$ cat config.mk
export PLATFORM = asap7
export DESIGN_NAME = lsu_ctrl
export DESIGN_NICKNAME = d
export VERILOG_FILES = /design/src/rtl/lsu_pkg.sv /design/src/rtl/lsu_load_align.sv /design/src/rtl/lsu_ctrl.sv
export SDC_FILE = /design/constraint.sdc
export NUM_CORES = 1
export LEC_CHECK = 0
export BUFFER_PORTS_ARGS = -buffer_cell BUFx4_ASAP7_75t_R
export CORE_ASPECT_RATIO = 1.75
export CORE_MARGIN = 1.2
export CORE_UTILIZATION = 40
export CORNER = WC
export CTS_CLUSTER_SIZE = 24
export DETAILED_ROUTE_END_ITERATION = 10
export HOLD_SLACK_MARGIN = 15.0
export SLEW_MARGIN = 20
export SYNTH_ARGS = -nofsm -noshare
export SYNTH_HDL_FRONTEND = slang
export SYNTH_SLANG_ARGS = --single-unit
$ cat constraint.sdc
# times in ps, capacitances in fF
create_clock -name i_clk -period 640 [get_ports i_clk]
set_input_delay 64 -clock i_clk [delete_from_list [all_inputs] [get_ports i_clk]]
set_output_delay 64 -clock i_clk [all_outputs]
set_load 2 [all_outputs]
$ cat src/rtl/lsu_pkg.sv
// Shared definitions for the load/store unit: RV32I width codes, FSM states
// and the alignment rule used at command accept.
package lsu_pkg;

  localparam logic [2:0] F3_B  = 3'b000;
  localparam logic [2:0] F3_H  = 3'b001;
  localparam logic [2:0] F3_W  = 3'b010;
  localparam logic [2:0] F3_BU = 3'b100;
  localparam logic [2:0] F3_HU = 3'b101;

  typedef enum logic [1:0] {
    IDLE,
    REQ,
    DONE
  } lsu_state_e;

  // Undefined width codes fall into the default branch and align as words.
  function automatic logic is_misaligned(input logic [2:0] funct3, input logic [1:0] addr_lo);
    logic mis;
    case (funct3)
      F3_B, F3_BU: mis = 1'b0;
      F3_H, F3_HU: mis = addr_lo[0];
      default:     mis = (addr_lo != 2'b00);
    endcase
    return mis;
  endfunction

endpackage

$ cat src/rtl/lsu_load_align.sv
// Selects the addressed byte/halfword from a read word and sign- or
// zero-extends it to 32 bits.
module lsu_load_align
  import lsu_pkg::*;
(
  input  logic [31:0] rdata,
  input  logic [1:0]  addr_lo,
  input  logic [2:0]  funct3,
  output logic [31:0] ld_data
);

  logic [7:0]  byte_sel;
  logic [15:0] half_sel;

  always_comb begin
    byte_sel = 8'(rdata >> {addr_lo, 3'b000});
    half_sel = addr_lo[1] ? rdata[31:16] : rdata[15:0];
    case (funct3)
      F3_B:    ld_data = {{24{byte_sel[7]}}, byte_sel};
      F3_BU:   ld_data = {24'h000000, byte_sel};
      F3_H:    ld_data = {{16{half_sel[15]}}, half_sel};
      F3_HU:   ld_data = {16'h0000, half_sel};
      default: ld_data = rdata;
    endcase
  end

endmodule

$ cat src/rtl/lsu_ctrl.sv
// EX->MEM load/store controller: single-outstanding req/ack memory port with
// byte-lane steering, load extension, misalignment and timeout reporting.
//
// state | meaning
// IDLE  | ready for a command
// REQ   | request on the memory port, waiting for ack or timeout
// DONE  | one-cycle completion, result flags valid
module lsu_ctrl
  import lsu_pkg::*;
#(
  parameter int N        = 32,
  parameter int MAX_WAIT = 16
) (
  input  logic         i_clk,
  input  logic         i_rst,
  input  logic         i_valid,
  output logic         o_ready,
  input  logic         i_is_store,
  input  logic [2:0]   i_funct3,
  input  logic [N-1:0] i_addr,
  input  logic [N-1:0] i_wdata,
  output logic         o_mem_req,
  output logic         o_mem_we,
  output logic [N-1:0] o_mem_addr,
  output logic [N-1:0] o_mem_wdata,
  output logic [3:0]   o_mem_be,
  input  logic         i_mem_ack,
  input  logic [N-1:0] i_mem_rdata,
  output logic         o_done,
  output logic [N-1:0] o_ld_data,
  output logic         o_misaligned,
  output logic         o_bus_err
);

  localparam logic [7:0] WAIT_LAST = 8'(MAX_WAIT - 1);

  lsu_state_e state, state_nxt;

  logic         cmd_store;
  logic [2:0]   cmd_f3;
  logic [N-1:0] cmd_addr;
  logic [N-1:0] cmd_wdata;
  logic [7:0]   wait_cnt;
  logic [N-1:0] ld_q;
  logic         mis_q;
  logic         err_q;

  logic         accept;
  logic         mis_in;
  logic         timeout;
  logic [N-1:0] ld_ext;
  logic [3:0]   be_lane;
  logic [N-1:0] wdata_lane;

  assign accept  = i_valid && (state == IDLE);
  assign mis_in  = is_misaligned(i_funct3, i_addr[1:0]);
  assign timeout = (wait_cnt == WAIT_LAST);

  always_comb begin
    state_nxt = state;
    case (state)
      IDLE: if (accept) state_nxt = mis_in ? DONE : REQ;
      REQ:  if (i_mem_ack || timeout) state_nxt = DONE;
      DONE: state_nxt = IDLE;
      default: state_nxt = IDLE;
    endcase
  end

  always_ff @(posedge i_clk or posedge i_rst) begin
    if (i_rst) begin
      state <= IDLE;
    end else begin
      state <= state_nxt;
    end
  end

  always_ff @(posedge i_clk or posedge i_rst) begin
    if (i_rst) begin
      cmd_store <= 1'b0;
      cmd_f3    <= 3'b000;
      cmd_addr  <= '0;
      cmd_wdata <= '0;
    end else if (accept) begin
      cmd_store <= i_is_store;
      cmd_f3    <= i_funct3;
      cmd_addr  <= i_addr;
      cmd_wdata <= i_wdata;
    end
  end

  // Counts unacknowledged REQ cycles; reaching WAIT_LAST means MAX_WAIT cycles elapsed.
  always_ff @(posedge i_clk or posedge i_rst) begin
    if (i_rst) begin
      wait_cnt <= 8'd0;
    end else if ((state == REQ) && !i_mem_ack) begin
      wait_cnt <= wait_cnt + 8'd1;
    end else begin
      wait_cnt <= 8'd0;
    end
  end

  lsu_load_align u_load_align (
    .rdata   (i_mem_rdata),
    .addr_lo (cmd_addr[1:0]),
    .funct3  (cmd_f3),
    .ld_data (ld_ext)
  );

  // Result flags are computed on entry to DONE; the load value then holds until the next completion.
  always_ff @(posedge i_clk or posedge i_rst) begin
    if (i_rst) begin
      ld_q  <= '0;
      mis_q <= 1'b0;
      err_q <= 1'b0;
    end else begin
      mis_q <= (state == IDLE) && (state_nxt == DONE);
      err_q <= (state == REQ) && !i_mem_ack && timeout;
      if ((state != DONE) && (state_nxt == DONE)) begin
        ld_q <= ((state == REQ) && i_mem_ack && !cmd_store) ? ld_ext : '0;
      end
    end
  end

  always_comb begin
    case (cmd_f3)
      F3_B, F3_BU: begin
        be_lane    = 4'b0001 << cmd_addr[1:0];
        wdata_lane = {4{cmd_wdata[7:0]}};
      end
      F3_H, F3_HU: begin
        be_lane    = 4'b0011 << cmd_addr[1:0];
        wdata_lane = {2{cmd_wdata[15:0]}};
      end
      default: begin
        be_lane    = 4'b1111;
        wdata_lane = cmd_wdata;
      end
    endcase
  end

  assign o_ready      = (state == IDLE);
  assign o_mem_req    = (state == REQ);
  assign o_mem_we     = o_mem_req && cmd_store;
  assign o_mem_addr   = o_mem_req ? {cmd_addr[N-1:2], 2'b00} : '0;
  assign o_mem_wdata  = o_mem_req ? wdata_lane : '0;
  assign o_mem_be     = o_mem_req ? be_lane : 4'b0000;
  assign o_done       = (state == DONE);
  assign o_ld_data    = ld_q;
  assign o_misaligned = mis_q;
  assign o_bus_err    = err_q;

endmodule

Word level (Yosys, flattened, before mapping)

Index checks and enable logic that the tools add are counted.

Register bits: 112
Output and inout port bits: 106
Logic and storage cells: 57

Add/sub/neg operators: 1
Eq/ne operators: 11
Shift operators: 3
Muxes and demuxes: 14
Reductions and logical operators: 19

Operator list:

| operator                                                               | number |
|---|---|
| 32-bit one-hot mux with 4 select lines                                 | 1 |
| 32-bit two-way mux                                                     | 3 |
| 32-bit one-hot mux with 2 select lines                                 | 1 |
| 32-bit by 5-bit right shift with 8-bit output                          | 1 |
| 16-bit two-way mux                                                     | 1 |
| 3-bit equality test (second input constant)                            | 4 |
| 8-bit by 1-bit adder with 8-bit output (second input constant)         | 1 |
| 8-bit by 4-bit equality test with 1-bit output (second input constant) | 1 |
| 1-bit logical AND                                                      | 8 |
| 8-bit two-way mux                                                      | 1 |
| 4-bit one-hot mux with 2 select lines                                  | 1 |
| 2-bit OR reduction                                                     | 4 |
| 3-bit by 1-bit equality test with 1-bit output (second input constant) | 2 |
| 3-bit logical NOT                                                      | 2 |
| 2-bit two-way mux                                                      | 3 |
| 2-bit equality test (second input constant)                            | 2 |
| 4-bit two-way mux                                                      | 1 |
| 2-bit one-hot mux with 2 select lines                                  | 1 |
| 1-bit by 2-bit << shifter with 4-bit output (first input constant)     | 1 |
| 2-bit by 2-bit << shifter with 4-bit output (first input constant)     | 1 |
| 2-bit by 1-bit equality test with 1-bit output (second input constant) | 1 |
| 1-bit logical NOT                                                      | 2 |
| 2-bit logical NOT                                                      | 1 |
| 2-bit != test (second input constant)                                  | 1 |
| other kinds (3)                                                        | 3 |

Logic depth before layout (Yosys ltp)

Gate-level depths: netlist (run 1).

Word-level depth: 8
Mapped depth: 8
Depth with buffers taken out: 7

Cells and area by module

From an unflattened synthesis (run 1), not the netlist that was laid out.

Cell total of the unflattened synthesis: 651
Area total of the unflattened synthesis: 93.283 um^2

Modules (own cells, without submodules):

| module         | times used | cells each | area an instance (um^2) | seq. area each (um^2) |
|---|---|---|---|---|
| lsu_ctrl       | 1          | 561        | 82.902                  | 42.457 |
| lsu_load_align | 1          | 90         | 10.381                  | 0.000 |

Worst setup path after synthesis (run 1)

Ideal clock, no wire load.

Kind: register to register
From: register cmd_addr[1]
To: register ld_q[16], in the netlist o_ld_data[16]
Arrival time: 400.8 ps
Required time: 607.0 ps
Slack: 206.2 ps
Cell stages (with the launch flop): 8
Buffers on the path: 2
Clock period less this slack: 433.8 ps
Path through: DFFASRHQNx1 > INVx1 > AO21x1 > AND3x1 > BUFx2 > OR3x1 > AO32x1 > BUFx3

Cells in the longest elaborated chain, start to end: 3

Ends and longest elaborated chain:

| what                                                                                       | RTL line                                   | text |
|---|---|---|
| start, declared                                                                            | lsu_ctrl.sv:41                             | `logic [N-1:0] cmd_addr;` |
| start signal, assigned                                                                     | lsu_ctrl.sv:86                             | `cmd_addr <= i_addr;` |
| 32-bit by 5-bit right shift with 8-bit output / 16-bit two-way mux (equally long branches) | lsu_load_align.sv:16, lsu_load_align.sv:17 |  |
| 32-bit one-hot mux with 4 select lines (*)                                                 | lsu_load_align.sv:18                       | `case (funct3)` |
| 32-bit two-way mux (*)                                                                     | lsu_ctrl.sv:119                            | `ld_q <= ((state == REQ) && i_mem_ack && !cmd_store) ? ld_ext : '0;` |
| end signal, assigned                                                                       | lsu_ctrl.sv:119                            |  |
| end, declared                                                                              | lsu_ctrl.sv:44                             | `logic [N-1:0] ld_q;` |

Every way passes the cells marked *; elsewhere a longest branch is shown, timed or not.
A chain may end at the register's enable or synchronous reset.

Worst setup path after layout (run 1)

From: register state[1]
To: output o_mem_wdata[15]

Cells in the longest elaborated chain, start to end: 2

Ends and longest elaborated chain:

| what                                           | RTL line        | text |
|---|---|---|
| start, declared                                | lsu_ctrl.sv:37  | `lsu_state_e state, state_nxt;` |
| start signal, assigned                         | lsu_ctrl.sv:73  | `state <= state_nxt;` |
| 2-bit by 1-bit equality test with 1-bit output | lsu_ctrl.sv:142 | `assign o_mem_req = (state == REQ);` |
| 32-bit two-way mux                             | lsu_ctrl.sv:145 | `assign o_mem_wdata = o_mem_req ? wdata_lane : '0;` |
| end, declared                                  | lsu_ctrl.sv:25  | `output logic [N-1:0] o_mem_wdata,` |

No other way between the ends.

==> results of run 1 <==
==> report_power, final <==
| group | internal (mW) | switching [mW] |
|---|---|---|
| clock | 0.0412 | 0.0515 |
| sequential | 0.201 | 0.0396 |
| combinational | 0.186 | 0.160 |
| total | 0.427 | 0.251 |
==> metal layers <==
metal	GRT usage	share of wire	wire length (um)	vias up
M1	-	-	-	2880
M2	0.201	0.34	892	4212
M3	0.200	0.50	1310	504
M4	0.0524	0.12	327	74
M5	0.0302	0.032	83	0
M6	0	0	0	0
M7	0	0	0	-
==> flip-flops by register name (all words and copies together) (netlist names) <==
signal / flops
o_misaligned: 1
state: 2
o_ld_data: 32
o_bus_err: 1
cmd_addr: 32
cmd_store: 1
wait_cnt: 8
cmd_f3: 3
cmd_wdata: 32
==> path summary, 6_finish.rpt <==
check	start	slack, ps	cells past startpoint	end
setup / recovery	state[1]$_DFF_PP0_	37	5	o_mem_wdata[15]
hold / removal	i_rst	25	3	cmd_wdata[26]$_DFFE_PP0P_
setup reg to reg	cmd_f3[0]$_DFFE_PP0P_	128	4	o_ld_data[15]$_DFFE_PP0P_
hold reg to reg	o_ld_data[7]$_DFFE_PP0P_	82	1	o_ld_data[7]$_DFFE_PP0P_
max in group asynchronous	i_rst	435	4	o_ld_data[23]$_DFFE_PP0P_
min in group i_clk	i_wdata[1]	27	3	cmd_wdata[1]$_DFFE_PP0P_
==> worst max-delay path, cell delays in order, from the launching register on <==
cell and delay, ps:
DFFASRHQNx1 151, NAND2x1 48, INVx1 49, BUFx2 68, OA211x2 73, BUFx4 45
==> layout make-up <==
| type | instances | area share |
|---|---|---|
| clock inverters | 1 | 0.000566 |
| well taps | 150 | 0.0339 |
| tie cells | 114 | 0.0387 |
| flip-flops and latches | 112 | 0.329 |
| repair buffers | 315 | 0.227 |
| multi-input cells | 427 | 0.335 |
| clock buffers | 15 | 0.0141 |
| inverters | 61 | 0.0217 |
==> repair_timing <==
| action | CTS | global route |
|---|---|---|
| endpoints found under the hold margin | 116 | 24 |
| resized for setup | 0 | 0 |
| hold buffers | 69 | 24 |
==> Yosys cell counts <==
master and number:
INVx4 1, AOI21x1 8, INVx1 59, NOR3x1 1, AND2x2 40, OR2x2 21, INVx2 1, OA21x2 70
NOR2x2 1, BUFx3 11, XOR2x2 3, NAND3x1 1, OR4x1 1, AO32x1 24, NAND2x2 1, AOI211x1 9
OA211x2 26, NAND2x1 80, AO22x2 1, AO221x1 1, NOR2x1 33, BUFx2 72, OAI21x1 3, AND2x4 1
OAI22x1 9, AO21x1 42, AOI22x1 1, TIEHIx1 1, TIELOx1 1, OR3x1 19, DFFASRHQNx1 112, AO22x1 7
BUFx6f 4, AND3x1 17, OA222x2 7
==> stage by stage <==
stage          hold slack, ps  power [mW]  instances   util
5_1_grt                  15.0       0.707       1195  0.548
3_3_place_gp             84.1       0.583       1084  0.510
4_1_cts                  17.9       0.682       1169  0.540
3_5_place_dp             84.2       0.584       1084  0.510
2_1_floorplan            78.8       0.500        801      -
6_report                 24.7       0.680       1195  0.548
==> kinds of logic after synthesis <==
kind of cell	share of synthesized area
buffers and inverters	0.100
AOI/OAI and AO/OA	0.246
other	0.000919
DFF	0.446
xor gates and xnor gates	0.00506
and+or+nand+nor	0.202
==> impl_metrics.yaml, run 1 <==
setup_path:
  worstSetupPathType: "register to output port"
  cp-start-kind: "register"
  crit_fanout: 16
  cp.arrival_ps: 539
  end_kind: "output port"
  required_ps: 576
routing:
  drtPass1Iterations: 4
  final_antenna_net_count: 0
  via_per_inst: 6.42
  wl_per_cell_um: 2.19
  vias: 7670
  drt_iter0_markers: 150
  wl_mm: 2.62
  drc: 0
global_route:
  grt_first_pass_wirelength_mm: 3.93
  overflow: 0
  track_usage: 0.0985
  first_global_vias: 6938
  grt_max_degree: 65
timing:
  worstMarginPinSlew_ps: 211
  max_freq_mhz: 1660
  setup_viol: 0
  rsz0062_at_grt: "no"
  fin_tns_setup_ps: 0
  finalCritPeriodShare: 0.942
  slew_headroom: 0.340
  finalCriticalPeriod_ps: 603
  hold_violations: 0
  setup_slack_ps: 36.9
  fin_skew_ps: 7.00
  drv_slew: 0
place:
  io_buffers: 207
  dp_slack_ps: 135
  dpl-instance-area_sq_um: 120
  detailed_place_hpwl_mm: 1.97
  place_congestion: 0.549
cts:
  clock_latency_ps: 102
  cts_tree: "done"
  cts_setup_buffers: 0
  cts_sinks: 112
  clockBufferDepth: 2
  numCtsBuffers: 9
  clockRootBuffer: "BUFx4"
  h-tree-depth: 3
  clkTransAtPathRegs_ps: 45
cells_and_area:
  synthToLayoutAreaGrowth_pct: 35.4
  drive_gt1_frac: 0.484
  seqCellArea_sq_um: 42.5
  final_area_sq_um: 129
  antennaDiodeCount: 0
  final_cell_mix: "216 x BUFx4, 112 x DFFASRHQNx1, 112 x TIEHIx1"
  fill_cells: 1291
  final_common_cell: "BUFx4"
  multi_input_area_sq_um: 43.1
  final_nets: 1144
logic_synthesis:
  ys_warn_count: 1
  yosys-top-cells-area: "DFFASRHQNx1 45%, OA21x2 7.5%, NAND2x1 7.4%"
  ys_ff_latch: 112
  synth_seq_area_share: 0.446
  synth_area_leader_cell: "DFFASRHQNx1"
  syn_area_per_cell_sq_um: 0.138
  synth_top_area_share: 0.446
  syn-cell-area_sq_um: 95.2
  synth_cells: 689
  post_synth_num_cell_types: 35
floorplan:
  die-area_sq_um: 321
  die_y_um: 22.8
  die_width_um: 14.1
  rows: 75
  coreArea_sq_um: 235
  pin_count: 210
  initial_core_util: 0.405
flow_run:
  maxCapViolations: 0
run_status:
  status: "complete, no violations"
power:
  power_density_nw_per_um2: 5270
  peakVddDrop_v: 0.00138
  p_leak_nw: 1480
hold_path:
  hp-class: "primary input to asynchronous set/reset pin"
Note: power is estimated with default switching activity, not from simulation.
==> inputs of run 2 (changes only) <==
RECOVER_POWER = 50   (was not set)
==> run 2 against run 1 <==
Compared with the run above:
- the flow now finishes with violations (max-slew violations)
- via count fell by 0.21%
- sequential share of layout area barely moved
- total power barely moved
- cell count did not move
- design area fell by 0.11%
- utilization fell by 0.062 points
- critical path type unchanged
==> impl_metrics.yaml, run 2 (synthesis results as in run 1) <==
run_status:
  status: "complete, but fails checks"
  failed_checks: "max-slew violations"
routing:
  drc: 0
  wl_per_cell_um: 2.19
  drt_iter0_markers: 151
  via_per_inst: 6.41
  final_antenna_net_count: 0
  drtPass1Iterations: 4
  wl_mm: 2.62
  vias: 7654
timing:
  drv_slew: 50
  setup_slack_ps: 37.1
  slew_headroom: -1.08
  hold_violations: 0
  rsz0062_at_grt: "no"
  finalCritPeriodShare: 0.942
  worstMarginPinSlew_ps: 666
  setup_viol: 0
  fin_skew_ps: 6.99
  max_freq_mhz: 1660
  fin_tns_setup_ps: 0
  finalCriticalPeriod_ps: 603
setup_path:
  slowest_delay_ps: 151
  reg2reg_slack_ps: 128
  cp_cell_sequence: "NAND2x1, INVx1, BUFx2, OA211x2, BUFx4"
  required_ps: 576
  worstSetupPathType: "register to output port"
  ff2ff_path_depth: 4
  reg2reg_to: "o_ld_data[15]$_DFFE_PP0P_"
  crit_slowest_cell: "DFFASRHQNx1"
  r2r-start: "cmd_f3[0]$_DFFE_PP0P_"
  crit_fanout: 16
  cp-start-kind: "register"
  cp.arrival_ps: 539
  end_kind: "output port"
  startpoint: "state[1]$_DFF_PP0_"
  endpoint: "o_mem_wdata[15]"
hold_path:
  min_path_cells: 3
  hp-class: "primary input to register"
place:
  detailed_place_hpwl_mm: 1.97
  dpl-instance-area_sq_um: 120
  place_congestion: 0.549
  dp_slack_ps: 135
  io_buffers: 207
cts:
  clock_latency_ps: 102
  numCtsBuffers: 9
  h-tree-depth: 3
  clkTransAtPathRegs_ps: 45
  clockBufferDepth: 2
  cts_tree: "done"
  cts_resized: 0
  clockRootBuffer: "BUFx4"
  cts_sinks: 112
global_route:
  track_usage: 0.0985
  first_global_vias: 6938
  grt_max_degree: 65
  grt_first_pass_wirelength_mm: 3.93
  overflow: 0
cells_and_area:
  synthToLayoutAreaGrowth_pct: 35.3
  final_cell_mix: "216 x BUFx4, 112 x DFFASRHQNx1, 112 x TIEHIx1"
  final_common_cell: "BUFx4"
  final_area_sq_um: 129
  fin_util: 0.548
  drive_gt1_frac: 0.482
  antennaDiodeCount: 0
  final_nets: 1144
power:
  peakVddDrop_v: 0.00138
  p_leak_nw: 1480
  power_density_nw_per_um2: 5280
floorplan:
  die_width_um: 14.1
  pin_count: 210
  initial_core_util: 0.405
  coreArea_sq_um: 235
  rows: 75
  die-area_sq_um: 321
  die_y_um: 22.8
flow_run:
  maxCapViolations: 0
## run 2: through the flow
stage / hold slack, ps / power, mW / cells
2_1_floorplan: 78.8 / 0.500 / 801
3_3_place_gp: 84.1 / 0.583 / 1084
3_5_place_dp: 84.2 / 0.584 / 1084
4_1_cts: 17.9 / 0.682 / 1169
5_1_grt: 15.0 / 0.707 / 1195
6_report: 26.6 / 0.680 / 1195
## run 2: cell type report
class	count	area [sq um]
Clock buffer	15	1.82
Clock inverter	1	0.0729
Fill cell	1293	106
Inverter	61	2.74
Multi-Input combinational cell	427	43.1
Sequential cell	112	42.5
Tap cell	150	4.37
Tie cell	114	4.99
Timing Repair Buffer	315	29.2
## run 2: timing repair
| item | 4_1_cts | 5_1_grt |
|---|---|---|
| setup endpoints to repair | 0 | 0 |
| endpoints found under the hold margin | 116 | 24 |
| hold buffers | 69 | 24 |
| setup buffers | 0 | 0 |
## run 2: worst max-delay path, delay by kind of cell (launching register included)
| kind | cells | cell delay (ps) |
|---|---|---|
| AO/OA/AOI/OAI | 1 | 73 |
| buffers and inverters | 3 | 161 |
| flip-flops | 1 | 151 |
| AND/OR/NAND/NOR | 1 | 48 |
## run 2: layer usage
layer | GRT usage | vias to the layer above | routed length, um
M1 | - | 2880 | -
M2 | 0.201 | 4195 | 890
M3 | 0.200 | 505 | 1310
M4 | 0.0524 | 74 | 330
M5 | 0.0302 | 0 | 83
M6 | 0 | 0 | 0
M7 | 0 | - | 0
## run 2: power by group
group / switching (mW) / internal (mW)
sequential: 0.0396 / 0.201
clock: 0.0516 / 0.0412
combinational: 0.159 / 0.186
## run 2: how the worst min path moves through the flow
stage | start | end | slack [ps]
after floorplan | i_addr[1] | cmd_addr[1]$_DFFE_PP0P_ | 79
after global placement | o_ld_data[10]$_DFFE_PP0P_ | o_ld_data[10]$_DFFE_PP0P_ | 84
after detailed placement | o_ld_data[7]$_DFFE_PP0P_ | o_ld_data[7]$_DFFE_PP0P_ | 84
after CTS | i_addr[12] | cmd_addr[12]$_DFFE_PP0P_ | 18
after global routing | i_wdata[23] | cmd_wdata[23]$_DFFE_PP0P_ | 15
final | i_wdata[1] | cmd_wdata[1]$_DFFE_PP0P_ | 27
==> inputs of run 3 (changes only) <==
CAP_MARGIN = 15   (was not set)
CORE_MARGIN = not set   (was 1.2)
RECOVER_POWER = not set   (was 50)
==> run 3 against run 2 <==
Compared with the run above:
- the flow now finishes without violations
- first-iteration DRC count is 25% lower
- combinational power hardly changed
- via count is 2.3% lower
- cell count is 1.7% lower
==> impl_metrics.yaml, run 3 (synthesis results as in run 1) <==
run_status:
  status: "complete, no violations"
place:
  dpl-instance-area_sq_um: 120
  detailed_place_hpwl_mm: 1.92
  place_congestion: 0.549
  io_buffers: 207
floorplan:
  die-area_sq_um: 306
  initial_core_util: 0.405
  coreArea_sq_um: 235
  pin_count: 210
  die_y_um: 22.4
  die_width_um: 13.7
  rows: 75
global_route:
  grt_first_pass_wirelength_mm: 3.81
  track_usage: 0.101
  first_global_vias: 7025
  overflow: 0
  grt_max_degree: 59
setup_path:
  r2r-start: "cmd_f3[0]$_DFFE_PP0P_"
  cp-start-kind: "register"
  ff2ff_path_depth: 4
  cp.arrival_ps: 521
  reg2reg_slack_ps: 126
  reg2reg_to: "o_ld_data[15]$_DFFE_PP0P_"
  crit_fanout: 15
  worstSetupPathType: "register to output port"
  required_ps: 576
  end_kind: "output port"
cells_and_area:
  final_common_cell: "BUFx4"
  final_nets: 1124
  fill_cells: 1255
  multi_input_area_sq_um: 43.1
  antennaDiodeCount: 0
  final_area_sq_um: 128
  seqCellArea_sq_um: 42.5
  drive_gt1_frac: 0.474
  final_cell_mix: "216 x BUFx4, 112 x DFFASRHQNx1, 112 x TIEHIx1"
  synthToLayoutAreaGrowth_pct: 34.1
cts:
  clock_latency_ps: 101
  clockRootBuffer: "BUFx4"
  cts_tree: "done"
  cts_resized: 0
  clockBufferDepth: 2
  clkTransAtPathRegs_ps: 48
  cts_sinks: 112
  h-tree-depth: 3
  numCtsBuffers: 9
timing:
  finalCriticalPeriod_ps: 585
  fin_skew_ps: 7.72
  worstMarginPinSlew_ps: 203
  rsz0062_at_grt: "no"
  slew_headroom: 0.367
  fin_tns_setup_ps: 0
  hold_violations: 0
  drv_slew: 0
  finalCritPeriodShare: 0.915
  max_freq_mhz: 1710
  setup_viol: 0
  timing.hold.ws_ps: 25.7
routing:
  wl_per_cell_um: 2.13
  drtPass1Iterations: 4
  via_per_inst: 6.36
  drc: 0
  drt_iter0_markers: 113
  final_antenna_net_count: 0
  wl_mm: 2.50
  vias: 7477
hold_path:
  hp-class: "primary input to register"
  min_path_cells: 3
  min_to: "cmd_addr[31]$_DFFE_PP0P_"
  min-delay-start: "i_addr[31]"
power:
  p_leak_nw: 1470
  peakVddDrop_v: 0.00155
  power_density_nw_per_um2: 5320
flow_run:
  maxCapViolations: 0
run 3: per-layer routing:
layer  wire length, um  up-vias  global-route usage
M1                   -     2840                   -
M2                 827     4133               0.199
M3                1290      424               0.212
M4                 301       80              0.0526
M5                  81        0              0.0310
M6                   0        0                   0
M7                   0        -                   0
run 3: through the flow:
| step | total power [mW] | util | instances | setup slack (ps) |
|---|---|---|---|---|
| after floorplan | 0.500 | - | 801 | 47.6 |
| after global placement | 0.584 | 0.512 | 1087 | 141 |
| after detailed placement | 0.584 | 0.512 | 1087 | 137 |
| after CTS | 0.682 | 0.542 | 1172 | 22.4 |
| after global routing | 0.706 | 0.543 | 1175 | 24.7 |
| final | 0.679 | 0.543 | 1175 | 54.6 |
run 3: worst max-delay path by stage:
stage | to | slack (ps) | startpoint | cells past startpoint
4_1_cts | o_mem_wdata[8] | 22 | state[1]$_DFF_PP0_ | 5
2_1_floorplan | cmd_addr[0]$_DFFE_PP0P_ | 48 | i_rst | 1
6_report | o_mem_wdata[10] | 55 | state[0]$_DFF_PP0_ | 6
3_3_place_gp | o_ld_data[15]$_DFFE_PP0P_ | 141 | cmd_f3[0]$_DFFE_PP0P_ | 4
5_1_grt | o_mem_wdata[11] | 25 | state[0]$_DFF_PP0_ | 6
3_5_place_dp | o_ld_data[15]$_DFFE_PP0P_ | 137 | cmd_f3[0]$_DFFE_PP0P_ | 4
run 3: timing repair:
item / in CTS / in global routing
hold buffers: 69 / 0
setup buffers: 0 / 3
endpoints found under the hold margin: 98 / 0
setup endpoints to repair: 0 / 3
run 3: final cells by class:
type / count / share of cell area
Clock buffer: 13 / 0.0131
Clock inverter: 3 / 0.00194
Inverter: 61 / 0.0219
Multi-Input combinational cell: 427 / 0.338
Sequential cell: 112 / 0.333
Tap cell: 150 / 0.0343
Tie cell: 114 / 0.0391
Timing Repair Buffer: 295 / 0.219
run 3: report_power, final:
group	total (mW)	internal (mW)	switching, mW
registers	0.237	0.201	0.0366
clock network	0.0930	0.0403	0.0527
logic	0.349	0.186	0.162
total	0.679	0.426	0.251
run 3: critical path, stage by stage (launching register included):
cell and delay (ps):
DFFASRHQNx1 112, INVx2 44, NAND2x1 25, INVx1 80, BUFx2 73, OA211x2 44
BUFx4 38
